`config.mk`:
```
export PLATFORM = ihp-sg13g2
export DESIGN_NAME = ws2812_serializer
export DESIGN_NICKNAME = d
export VERILOG_FILES = /design/src/rtl/ws2812_serializer.sv
export SDC_FILE = /design/constraint.sdc
export NUM_CORES = 1
export LEC_CHECK = 0
export ABC_AREA = 1
export BUFFER_PORTS_ARGS = -buffer_cell sg13g2_buf_2
export CAP_MARGIN = 20
export CELL_PAD_IN_SITES_DETAIL_PLACEMENT = 0
export CELL_PAD_IN_SITES_GLOBAL_PLACEMENT = 1
export CORE_MARGIN = 22
export CORE_UTILIZATION = 30
export CTS_BUF_LIST = sg13g2_buf_4 sg13g2_buf_8
export DETAILED_ROUTE_END_ITERATION = 10
export PLACE_DENSITY_LB_ADDON = 0.1
export SYNTH_ARGS = -nofsm -noshare
export SYNTH_HDL_FRONTEND = slang
export SYNTH_SLANG_ARGS = --single-unit
```
`constraint.sdc`:
```
create_clock -name clk -period 1.2 [get_ports clk]
set_input_delay 0.12 -clock clk [delete_from_list [all_inputs] [get_ports clk]]
set_output_delay 0.12 -clock clk [all_outputs]
set_load 0.02 [all_outputs]
```
`src/rtl/ws2812_serializer.sv`:
```
// ws2812_serializer: pulls LEDS*3 bytes from upstream and drives them MSB-first as WS2812 NRZ pulses, then a low latch period.
module ws2812_serializer #(
  parameter int LEDS         = 128,
  parameter int T_BIT        = 15,
  parameter int T0H          = 4,
  parameter int T1H          = 8,
  parameter int RESET_CYCLES = 720
)(
  input  logic       clk,
  input  logic       rst,
  input  logic       trigger,
  input  logic [7:0] color,
  output logic       data_request,
  output logic       dout,
  output logic       busy,
  output logic       frame_done
);
  localparam int NB = LEDS * 3;
  localparam int BW = NB > 1 ? $clog2(NB) : 1;
  localparam int PW = $clog2(T_BIT);
  localparam int LW = RESET_CYCLES > 1 ? $clog2(RESET_CYCLES) : 1;
  typedef enum logic [1:0] {IDLE, SEND, LATCH} state_t;
  state_t state, n_state;
  logic [7:0] shreg, n_shreg;
  logic [BW-1:0] byte_cnt, n_byte;
  logic [2:0] bit_cnt, n_bit;
  logic [PW-1:0] phase, n_phase;
  logic [LW-1:0] latch_cnt, n_latch;
  logic n_busy, req, n_dout;
  assign data_request = req & rst;
  always_comb begin
    n_state = state;
    n_shreg = shreg;
    n_byte = byte_cnt;
    n_bit = bit_cnt;
    n_phase = phase;
    n_latch = latch_cnt;
    n_busy = busy;
    req = 1'b0;
    frame_done = 1'b0;
    case (state)
      IDLE: if (trigger) begin
        req = 1'b1;
        n_shreg = color;
        n_byte = '0;
        n_bit = '0;
        n_phase = '0;
        n_busy = 1'b1;
        n_state = SEND;
      end
      SEND: if (phase == PW'(T_BIT - 1)) begin
        n_phase = '0;
        n_shreg = shreg << 1;
        n_bit = bit_cnt + 3'd1;
        if (bit_cnt == 3'd7) begin
          if (byte_cnt < BW'(NB - 1)) begin
            req = 1'b1;
            n_shreg = color;
            n_byte = byte_cnt + BW'(1);
          end else begin
            n_state = LATCH;
            n_latch = '0;
          end
        end
      end else n_phase = phase + PW'(1);
      LATCH: if (latch_cnt == LW'(RESET_CYCLES - 1)) begin
        frame_done = 1'b1;
        n_busy = 1'b0;
        n_state = IDLE;
      end else n_latch = latch_cnt + LW'(1);
      default: n_state = IDLE;
    endcase
    // line level is computed from next-state so the first high cycle follows the capture edge
    n_dout = (n_state == SEND) && (n_phase < (n_shreg[7] ? PW'(T1H) : PW'(T0H)));
  end
  always_ff @(posedge clk or negedge rst) begin
    if (!rst) begin
      state <= IDLE;
      shreg <= '0;
      byte_cnt <= '0;
      bit_cnt <= '0;
      phase <= '0;
      latch_cnt <= '0;
      busy <= 1'b0;
      dout <= 1'b0;
    end else begin
      state <= n_state;
      shreg <= n_shreg;
      byte_cnt <= n_byte;
      bit_cnt <= n_bit;
      phase <= n_phase;
      latch_cnt <= n_latch;
      busy <= n_busy;
      dout <= n_dout;
    end
  end
endmodule

```
==> results of run 1 <==
[synthesized netlist by cell type, types with 2 or more instances]
master and count:
sg13g2_dfrbpq_1 38, sg13g2_mux2_1 2, sg13g2_nor2b_1 6, sg13g2_nand2_2 2, sg13g2_nand4_1 6, sg13g2_o21ai_1 21, sg13g2_nor2_1 23, sg13g2_nand3_1 14
sg13g2_nor3_1 6, sg13g2_nand2b_1 5, sg13g2_inv_1 34, sg13g2_inv_2 2, sg13g2_a21oi_1 17, sg13g2_nand2_1 50, sg13g2_a22oi_1 3, sg13g2_nor2_2 2
sg13g2_nor4_1 2
[placed cells by master (no fill, tap or decap), types with 8 or more instances in the layout]
cell / Yosys / layout
sg13g2_o21ai_1: 21 / 21
sg13g2_a21oi_1: 17 / 9
sg13g2_nand2_2: 2 / 9
sg13g2_nand2_1: 50 / 43
sg13g2_buf_2: 1 / 20
sg13g2_dfrbpq_2: 0 / 9
sg13g2_nand3_1: 14 / 14
sg13g2_inv_1: 34 / 34
sg13g2_a21oi_2: 0 / 8
sg13g2_buf_4: 1 / 11
sg13g2_buf_8: 0 / 8
sg13g2_buf_1: 1 / 58
sg13g2_dfrbpq_1: 38 / 29
sg13g2_nor2_1: 23 / 19
[layer usage]
metal | vias to the layer above | share of wire | GRT usage
Metal5 | - | 0 | 0
Metal4 | 0 | 0.010 | 0
Metal3 | 23 | 0.45 | 0.0716
Metal2 | 794 | 0.54 | 0.107
Metal1 | 1010 | - | -
[how the worst max path moves through the flow]
stage                         endpoint  slack, ns  cells after the start
after floorplan           data_request       0.03                      6
after global placement    latch_cnt[1]      -0.09                      8
after detailed placement  latch_cnt[1]      -0.06                      8
after CTS                 data_request      -0.09                      9
after global routing      data_request      -0.17                      8
final                     data_request      -0.04                      8
[metrics by stage]
stage | util | setup slack, ns | std cells
4_1_cts | 0.387 | -0.0865 | 334
6_report | 0.404 | -0.0358 | 339
3_3_place_gp | 0.349 | -0.0858 | 296
3_5_place_dp | 0.349 | -0.0618 | 296
2_1_floorplan | - | 0.0299 | 242
5_1_grt | 0.404 | -0.169 | 339
[critical path: stages (launching register included)]
cell and delay, ns:
sg13g2_dfrbpq_2 0.20, sg13g2_nand4_1 0.14, sg13g2_buf_4 0.11, sg13g2_nor2_2 0.05, sg13g2_nand3_1 0.13, sg13g2_nand2_2 0.08
sg13g2_inv_4 0.04, sg13g2_nor2b_2 0.04, sg13g2_buf_2 0.10
[sequential cells by signal, summed over array words and instances (netlist names)]
signal and cells:
bit_cnt 3, busy 1, byte_cnt 9, dout 1, latch_cnt 10, phase 4, shreg 8, state 2
[final cells by class]
class	count	area, um^2	share of cell area
sequential	38	1880	0.407
multi-input combinational	164	1510	0.328
timing repair buffer	89	865	0.188
inverter	37	218	0.0472
clock buffer	9	131	0.0283
clock inverter	2	10.9	0.00236
[power breakdown]
group | switching, mW | internal [mW] | total, mW
Sequential | 0.0857 | 2.12 | 2.20
Combinational | 0.356 | 0.305 | 0.661
Clock | 0.298 | 0.280 | 0.578
[logic make-up (layout without fill, tap and decap cells)]
| group | Yosys count | in the layout |
|---|---|---|
| AND/OR/NAND/NOR | 119 | 119 |
| buffers and inverters | 40 | 137 |
| XOR/XNOR | 1 | 1 |
| AO/OA/AOI/OAI | 42 | 42 |
| multiplexers | 2 | 2 |
| flip-flops | 38 | 38 |
[timing repair]
item                                    in CTS  in global routing
endpoints found under the setup margin      13                 32
gates resized for setup                     21                 29
setup buffers                               27                 10
gates cloned                                 0                  0
pin swaps                                    8                 17
==> impl_metrics.ini, run 1 <==
[clock_network]
cts_h_tree_lvls = 3
cts_num_sinks = 38
clock_path_buffers = 2
clk_pin_slew_ns = 0.04
cts_hold_buf = 0
clock-root-buffer = sg13g2_buf_4
cts_inserted_buffers = 9
cts_tree = built
clk_latency_ns = 0.23

[critical_path]
cp_max_fo = 3
worst_r2r_endpoint = latch_cnt[4]
crit_required_ns = 1.08
reg2reg_depth = 9
critical_path_class = flip-flop to output pin
reg2reg_slack_ns = -0.03
worstSetupEndpointType = output pin
worstSetupStartpoint = phase[3]
start_kind = flip-flop
worstPathArrival_ns = 1.12
r2r_start = phase[3]

[global_routing]
globalRoute.totalOverflow = 0
global_route.usage.total = 0.0437
largest_net_degree_at_the_start_of_global_routing = 9
grt_pass1_vias = 1933
global_route_wire_length_before_repair_um = 11400
number_of_antenna_violations_at_the_first_check_in_global_routing = 0

[floorplan]
initial_utilization = 0.308
num_io_pins = 15
die_w_um = 152
die_ar_um2 = 23200
rows = 28
nWellTaps = 0
placeableCoreArea_um2 = 11400
floorplan.die.height_um = 152

[logic_synthesis]
ys_types = 26
yosysTopAreaCell = sg13g2_dfrbpq_1
synth_area_leaders = sg13g2_dfrbpq_1, sg13g2_nand2_1, sg13g2_o21ai_1
netlist.area_leader.share = 0.529
synthesis.yosys.warnings = 1
synth_cells = 242
main_flop_type_after_synthesis = sg13g2_dfrbpq_1
syn-cell-area_um2 = 3520
synth_comb_area_leader = simple AND/OR/NAND/NOR gates
synth.mux.area_fraction = 0.0103
synth.avg_cell_area_um2 = 14.5
postSynthRegisterBits = 38
compound_gate_portion_of_the_synthesized_area = 0.111
post_synth_and_or_nand_nor_area_fraction = 0.277
ys_seq_area_frac = 0.529
net_count_of_the_mapped_netlist = 253
synth_xor_area_frac = 0.00412

[run]
drv.max_cap_violation_count = 0

[place]
place_congestion = 0.478
detailed_place.area_um2 = 3990
detailedPlacementHpwl_um = 4870
numPortBuffers = 14

[sta]
slew_viol_final = 0
pins_over_their_fanout_limit = 0
timing.hold.ws_ns = 0.0670
worst_slew_pin_slew_ns = 0.259
final.setup_skew_ns = 0.00688
final.setup.worst_slack_ns = -0.0358
timing.slew.headroom = 0.897
final-setup-viol-count = 4
fin_setup_tns_ns = -0.106
grt_setup_unrepaired = true
max_freq_mhz = 809
timing.final.hold_violations = 0
fin_crit_ns = 1.24
min_period_over_period = 1.03

[drt]
drt_first_iter_violations = 64
drtAntennaViolNets = 0
drc_errors = 0
vias_per_cell = 5.39
metal4_wirelength_um = 72
drt_pass_1_iters = 4
wl_per_cell_um = 20.7
total_detailed_routing_wirelength_um = 7030
dr_wl_metal3_um = 3160
detailroute.via_count = 1827
routedLengthmetal2_um = 3800

[worst_hold_path]
min_from = color[0]
worst_hold_path.num_cells = 3
hold_end = shreg[0]
holdCritPathClass = primary input to flip-flop

[cells_and_area]
layout-area-overhead-vs-synth_pct = 31.1
layout-drive-gt1-share = 0.236
ant_diodes = 0
final_net_count = 350
layout.cell_area.non_filler_um2 = 4610
fillers = 753

[outcome]
outcome = complete, but fails checks
violations_in_the_final_reports = negative setup slack

[pwr]
powerDensity_nw_per_um2 = 746
finalPower_mw = 3.44
p_leak_nw = 445
ir_drop_mv = 8.20
Power figures use the tool's default switching activity.
==> run 2: changes to the inputs <==
--- a/config.mk
+++ b/config.mk
@@ -14,7 +14,9 @@
 export CORE_UTILIZATION = 30
 export CTS_BUF_LIST = sg13g2_buf_4 sg13g2_buf_8
 export DETAILED_ROUTE_END_ITERATION = 10
+export GPL_TIMING_DRIVEN = 0
 export PLACE_DENSITY_LB_ADDON = 0.1
 export SYNTH_ARGS = -nofsm -noshare
 export SYNTH_HDL_FRONTEND = slang
 export SYNTH_SLANG_ARGS = --single-unit
+export TNS_END_PERCENT = 5
==> constraint.sdc (replaced) <==
create_clock -name clk -period 1.2 [get_ports clk]
set_input_delay 0.12 -clock clk [delete_from_list [all_inputs] [get_ports clk]]
set_output_delay 0.12 -clock clk [all_outputs]
set_load 0.005 [all_outputs]
==> run 2 against run 1 <==
  * The run still ends with negative setup slack unresolved
  * Power fell by 0.35%
  * Non-clock buffer count fell by 21
  * Clock power rose by 1%
  * Sequential cell count did not move
  * Utilization fell by 1.9 points
  * Die area did not move
  * First-iteration DRC count rose by 3.1%
  * Register-to-register slack got worse by 0.08 ns
  * Cell count fell by 6.2%
  * Hold slack improved by 0.0071 ns
  * Critical path depth rose by 1
  * Critical path type is now flip-flop to flip-flop
  * Largest cell class unchanged
==> impl_metrics.ini, run 2 (synthesis results as in run 1) <==
[outcome]
outcome = complete, but fails checks
violations_in_the_final_reports = negative setup slack

[global_routing]
global_route.usage.total = 0.0425
largest_net_degree_at_the_start_of_global_routing = 9
grt_pass1_vias = 1832
globalRoute.totalOverflow = 0
number_of_antenna_violations_at_the_first_check_in_global_routing = 0
global_route_wire_length_before_repair_um = 11200

[pwr]
ir_drop_mv = 10.2
powerDensity_nw_per_um2 = 779
p_leak_nw = 452

[critical_path]
timing.critical_path.buf_inv = 4
worst_path_dominant_cell_family = simple AND/OR/NAND/NOR gates
series_of_cell_instances_along_the_critical_path = nand4_1, buf_2, nor3_2, nand4_1, buf_1, nand2_2, buf_8, buf_16, mux2_1
critical-path-slowest-cell = sg13g2_dfrbpq_2
cp_max_fo = 8
crit_path_max_incr_delay_ns = 0.21
crit_required_ns = 1.32
start_kind = flip-flop
timing.critical_path.mode_cell = sg13g2_nand4_1
worstPathArrival_ns = 1.42
worstSetupEndpointType = flip-flop
critical_path_class = flip-flop to flip-flop

[clock_network]
cts_hold_buf = 0
clk_pin_slew_ns = 0.04
cts_inserted_buffers = 9
clock_path_buffers = 2
cts_tree = built
cts_num_sinks = 38
cts_h_tree_lvls = 3
clock-root-buffer = sg13g2_buf_4
clk_latency_ns = 0.23

[floorplan]
die_w_um = 152
placeableCoreArea_um2 = 11400
rows = 28
num_io_pins = 15
nWellTaps = 0
die_ar_um2 = 23200
floorplan.die.height_um = 152
initial_utilization = 0.308

[sta]
final.setup_skew_ns = 0.00610
worst_slew_pin_slew_ns = 0.250
timing.hold.ws_ns = 0.0741
timing.slew.headroom = 0.900
pins_over_their_fanout_limit = 0
final.setup.worst_slack_ns = -0.107
fin_setup_tns_ns = -0.816
grt_setup_unrepaired = true
fin_crit_ns = 1.31
max_freq_mhz = 765
final-setup-viol-count = 22
slew_viol_final = 0
timing.final.hold_violations = 0
min_period_over_period = 1.09

[worst_hold_path]
holdCritPathClass = primary input to flip-flop

[cells_and_area]
layout-drive-gt1-share = 0.217
largest_registers = latch_cnt: 10 flops, byte_cnt: 9 flops, shreg: 8 flops
largest-register = latch_cnt
largest_register_ffs = 10
top_library_cells_by_usage_in_the_layout_fill_and_taps_aside = sg13g2_nand2_1, sg13g2_buf_1, sg13g2_dfrbpq_1
post-route-util = 0.385
layout-area-overhead-vs-synth_pct = 25.1
mostFrequentLayoutCell = sg13g2_nand2_1
ant_diodes = 0
fillers = 778
final_net_count = 329

[drt]
total_detailed_routing_wirelength_um = 6860
drc_errors = 0
drt_first_iter_violations = 66
drtAntennaViolNets = 0
vias_per_cell = 5.53
wl_per_cell_um = 21.6
detailroute.via_count = 1759
drt_pass_1_iters = 4

[place]
place_congestion = 0.478
numPortBuffers = 14
detailedPlacementHpwl_um = 4780

[run]
drv.max_cap_violation_count = 0
## run 2: worst reg2reg max path: cells and delay by family (launching register included)
kind / cells / stage delay (ns)
mux: 1 / 0.15
flops: 1 / 0.21
buf+inv: 4 / 0.39
simple gates: 4 / 0.44
## run 2: area by class of cell
type                    instances  area [um^2]  share of cell area
flip-flops and latches         38         1870               0.424
multi-input cells             164         1500               0.340
repair buffers                 65          613               0.139
inverters                      37          229              0.0519
clock buffers                   9          131              0.0297
plain buffers                   3         54.4              0.0124
clock inverters                 2         10.9             0.00247
## run 2: repair_timing
item,in CTS,in global routing
pin swaps,7,9
gates resized for setup,42,11
setup buffers,31,15
endpoints found under the setup margin,33,34
## run 2: final timing paths
path | startpoint | end | slack, ns | depth (start not counted)
worst max-delay path | phase[2] | latch_cnt[7] | -0.11 | 9
worst min-delay path | color[0] | shreg[0] | 0.07 | 3
worst max register to register | phase[2] | latch_cnt[7] | -0.11 | 9
worst min register to register | byte_cnt[4] | byte_cnt[4] | 0.29 | 2
max in group asynchronous | rst | shreg[2] | 0.62 | 3
min in group asynchronous | rst | state[0] | 0.21 | 2
## run 2: through the flow
| stage | std cells | total power, mW | setup slack, ns | cell area (um^2) |
|---|---|---|---|---|
| floorplan | 242 | 2.58 | 0.0583 | 3520 |
| global placement | 256 | 2.74 | -0.260 | 3650 |
| detailed placement | 268 | 2.75 | -0.468 | 3730 |
| CTS | 309 | 3.43 | -0.234 | 4300 |
| global route | 318 | 3.61 | -0.233 | 4400 |
| finish | 318 | 3.43 | -0.107 | 4400 |
## run 2: power by group
part / switching (mW) / internal (mW)
logic: 0.357 / 0.284
clock network: 0.304 / 0.280
registers: 0.0954 / 2.11
total: 0.756 / 2.67
## run 2: metal layers
| layer | wire length (um) | share of wire | global-route usage | up-vias |
|---|---|---|---|---|
| Metal3 | 2990 | 0.44 | 0.0694 | 13 |
| Metal2 | 3840 | 0.56 | 0.105 | 773 |
| Metal1 | - | - | - | 973 |
| Metal5 | 0 | 0 | 0 | - |
| Metal4 | 24 | 0.0035 | 0 | 0 |
==> run 3: changes to the inputs <==
--- a/config.mk
+++ b/config.mk
@@ -8,14 +8,14 @@
 export ABC_AREA = 1
 export BUFFER_PORTS_ARGS = -buffer_cell sg13g2_buf_2
 export CAP_MARGIN = 20
-export CELL_PAD_IN_SITES_DETAIL_PLACEMENT = 0
+export CELL_PAD_IN_SITES_DETAIL_PLACEMENT = 1
 export CELL_PAD_IN_SITES_GLOBAL_PLACEMENT = 1
 export CORE_MARGIN = 22
 export CORE_UTILIZATION = 30
 export CTS_BUF_LIST = sg13g2_buf_4 sg13g2_buf_8
 export DETAILED_ROUTE_END_ITERATION = 10
 export GPL_TIMING_DRIVEN = 0
-export PLACE_DENSITY_LB_ADDON = 0.1
+export PLACE_DENSITY_LB_ADDON = 0.25
 export SYNTH_ARGS = -nofsm -noshare
 export SYNTH_HDL_FRONTEND = slang
 export SYNTH_SLANG_ARGS = --single-unit
==> run 3 against run 2 <==
  * The run still ends with negative setup slack unresolved
  * Setup slack worse by 0.054 ns
  * Highest routed layer unchanged
  * Critical path type is now flip-flop to output pin
  * Die area did not move
  * Sequential power about the same
  * Hold slack better by 0.0015 ns
  * Sequential share of layout area decreased by 0.31 points
  * Wire length rose by 3.5%
  * Largest power group unchanged
  * Sequential cell count unchanged
  * Non-clock buffer count rose by 3
  * Utilization rose by 0.48 points
==> impl_metrics.ini, run 3 (synthesis results as in run 1) <==
[outcome]
outcome = complete, but fails checks
violations_in_the_final_reports = negative setup slack

[cells_and_area]
layout-drive-gt1-share = 0.227
largest_register_ffs = 10
mostFrequentLayoutCell = sg13g2_buf_1
final_net_count = 332
largest_registers = latch_cnt: 10 flops, byte_cnt: 9 flops, shreg: 8 flops
ant_diodes = 0
layout-area-overhead-vs-synth_pct = 26.6
post-route-util = 0.390
layout.cell_area.non_filler_um2 = 4460
largest-register = latch_cnt
top_library_cells_by_usage_in_the_layout_fill_and_taps_aside = sg13g2_buf_1, sg13g2_nand2_1, sg13g2_inv_1

[sta]
max_freq_mhz = 735
final.setup_skew_ns = 0.00288
pins_over_their_fanout_limit = 0
timing.hold.ws_ns = 0.0757
final.setup.worst_slack_ns = -0.161
timing.slew.headroom = 0.904
final-setup-viol-count = 20
grt_setup_unrepaired = true
timing.final.hold_violations = 0
fin_crit_ns = 1.36
slew_viol_final = 0
min_period_over_period = 1.13
worst_slew_pin_slew_ns = 0.240

[place]
numPortBuffers = 14
place_congestion = 0.486
detailed_place.area_um2 = 3730
detailedPlacementHpwl_um = 4880

[worst_hold_path]
hold_end = shreg[0]
worst_hold_path.num_cells = 3
min_from = color[0]
holdCritPathClass = primary input to flip-flop

[drt]
metal4_wirelength_um = 47
routedLengthmetal2_um = 4000
drt_pass_1_iters = 4
vias_per_cell = 5.68
drtAntennaViolNets = 0
drc_errors = 0
dr_wl_metal3_um = 3050
drt_first_iter_violations = 54
detailroute.via_count = 1824
total_detailed_routing_wirelength_um = 7100
wl_per_cell_um = 22.1

[critical_path]
critical-path-slowest-cell = sg13g2_dfrbpq_2
worstPathArrival_ns = 1.24
crit_path_max_incr_delay_ns = 0.19
r2r_start = phase[3]
series_of_cell_instances_along_the_critical_path = nand4_1, nor2_2, buf_8, nand3_1, nand2_2, buf_8, inv_8, nor2b_1, buf_2
reg2reg_depth = 9
timing.critical_path.mode_cell = sg13g2_buf_8
critical_path_class = flip-flop to output pin
cp_max_fo = 3
crit_required_ns = 1.08
start_kind = flip-flop
worstSetupEndpointType = output pin
reg2reg_slack_ns = -0.13
worst_r2r_endpoint = byte_cnt[4]

[floorplan]
rows = 28
die_w_um = 152
placeableCoreArea_um2 = 11400
nWellTaps = 0
floorplan.die.height_um = 152
die_ar_um2 = 23200
num_io_pins = 15
initial_utilization = 0.308

[global_routing]
global_route.usage.total = 0.0432
global_route_wire_length_before_repair_um = 11300
grt_pass1_vias = 1911
number_of_antenna_violations_at_the_first_check_in_global_routing = 0
globalRoute.totalOverflow = 0
largest_net_degree_at_the_start_of_global_routing = 9

[clock_network]
cts_h_tree_lvls = 3
clock_path_buffers = 2
clk_pin_slew_ns = 0.04
cts_num_sinks = 38
clock-root-buffer = sg13g2_buf_4
clk_latency_ns = 0.23
cts_inserted_buffers = 9
cts_tree = built

[pwr]
p_leak_nw = 424
powerDensity_nw_per_um2 = 784
ir_drop_mv = 5.66

[run]
drv.max_cap_violation_count = 0
[run 3: per-layer routing]
metal / up-vias / part of all wire / track usage
Metal4: 0 / 0.0066 / 0
Metal2: 832 / 0.56 / 0.106
Metal1: 978 / - / -
Metal3: 14 / 0.43 / 0.0709
Metal5: - / 0 / 0
[run 3: cell type report]
class	instances	area (um^2)
plain buffers	3	54.4
clock buffers	9	131
clock inverters	2	10.9
fillers	863	6970
inverters	37	223
multi-input cells	164	1490
flip-flops and latches	38	1880
repair buffers	68	673
[run 3: worst max-delay path, delay by kind of cell (launching register included)]
| family | cells | cell delay (ns) |
|---|---|---|
| flops | 1 | 0.19 |
| simple gates | 5 | 0.54 |
| buf+inv | 4 | 0.29 |
[run 3: worst max path at each step]
stage	cells after the start	end	from	slack, ns
2_1_floorplan	6	shreg[4]	phase[2]	0.06
5_1_grt	9	data_request	phase[3]	-0.29
6_report	9	data_request	phase[3]	-0.16
4_1_cts	10	data_request	phase[0]	-0.19
3_3_place_gp	8	shreg[4]	state[0]	-0.22
3_5_place_dp	10	byte_cnt[1]	phase[2]	-0.44
[run 3: power by group]
| group | total, mW | internal, mW | switching (mW) |
|---|---|---|---|
| sequential | 2.22 | 2.12 | 0.0942 |
| combinational | 0.703 | 0.329 | 0.374 |
| clock | 0.576 | 0.280 | 0.296 |
| total | 3.49 | 2.73 | 0.764 |
[run 3: metrics by stage]
step / std cells / setup WS (ns) / TNS, ns / total power, mW
after global placement: 256 / -0.223 / -5.11 / 2.73
after detailed placement: 268 / -0.442 / -10.47 / 2.76
after global routing: 321 / -0.293 / -4.59 / 3.68
after CTS: 316 / -0.190 / -2.54 / 3.46
final: 321 / -0.161 / -1.62 / 3.49
after floorplan: 242 / 0.0583 / 0 / 2.58
[run 3: what timing repair did]
| action | in CTS | in global routing |
|---|---|---|
| pin swaps | 6 | 7 |
| endpoints found under the setup margin | 33 | 31 |
| gates cloned | 0 | 0 |
| setup buffers | 38 | 8 |
| hold buffers | 0 | 0 |
| resized for setup | 39 | 18 |
| endpoints found under the hold margin | 0 | 0 |
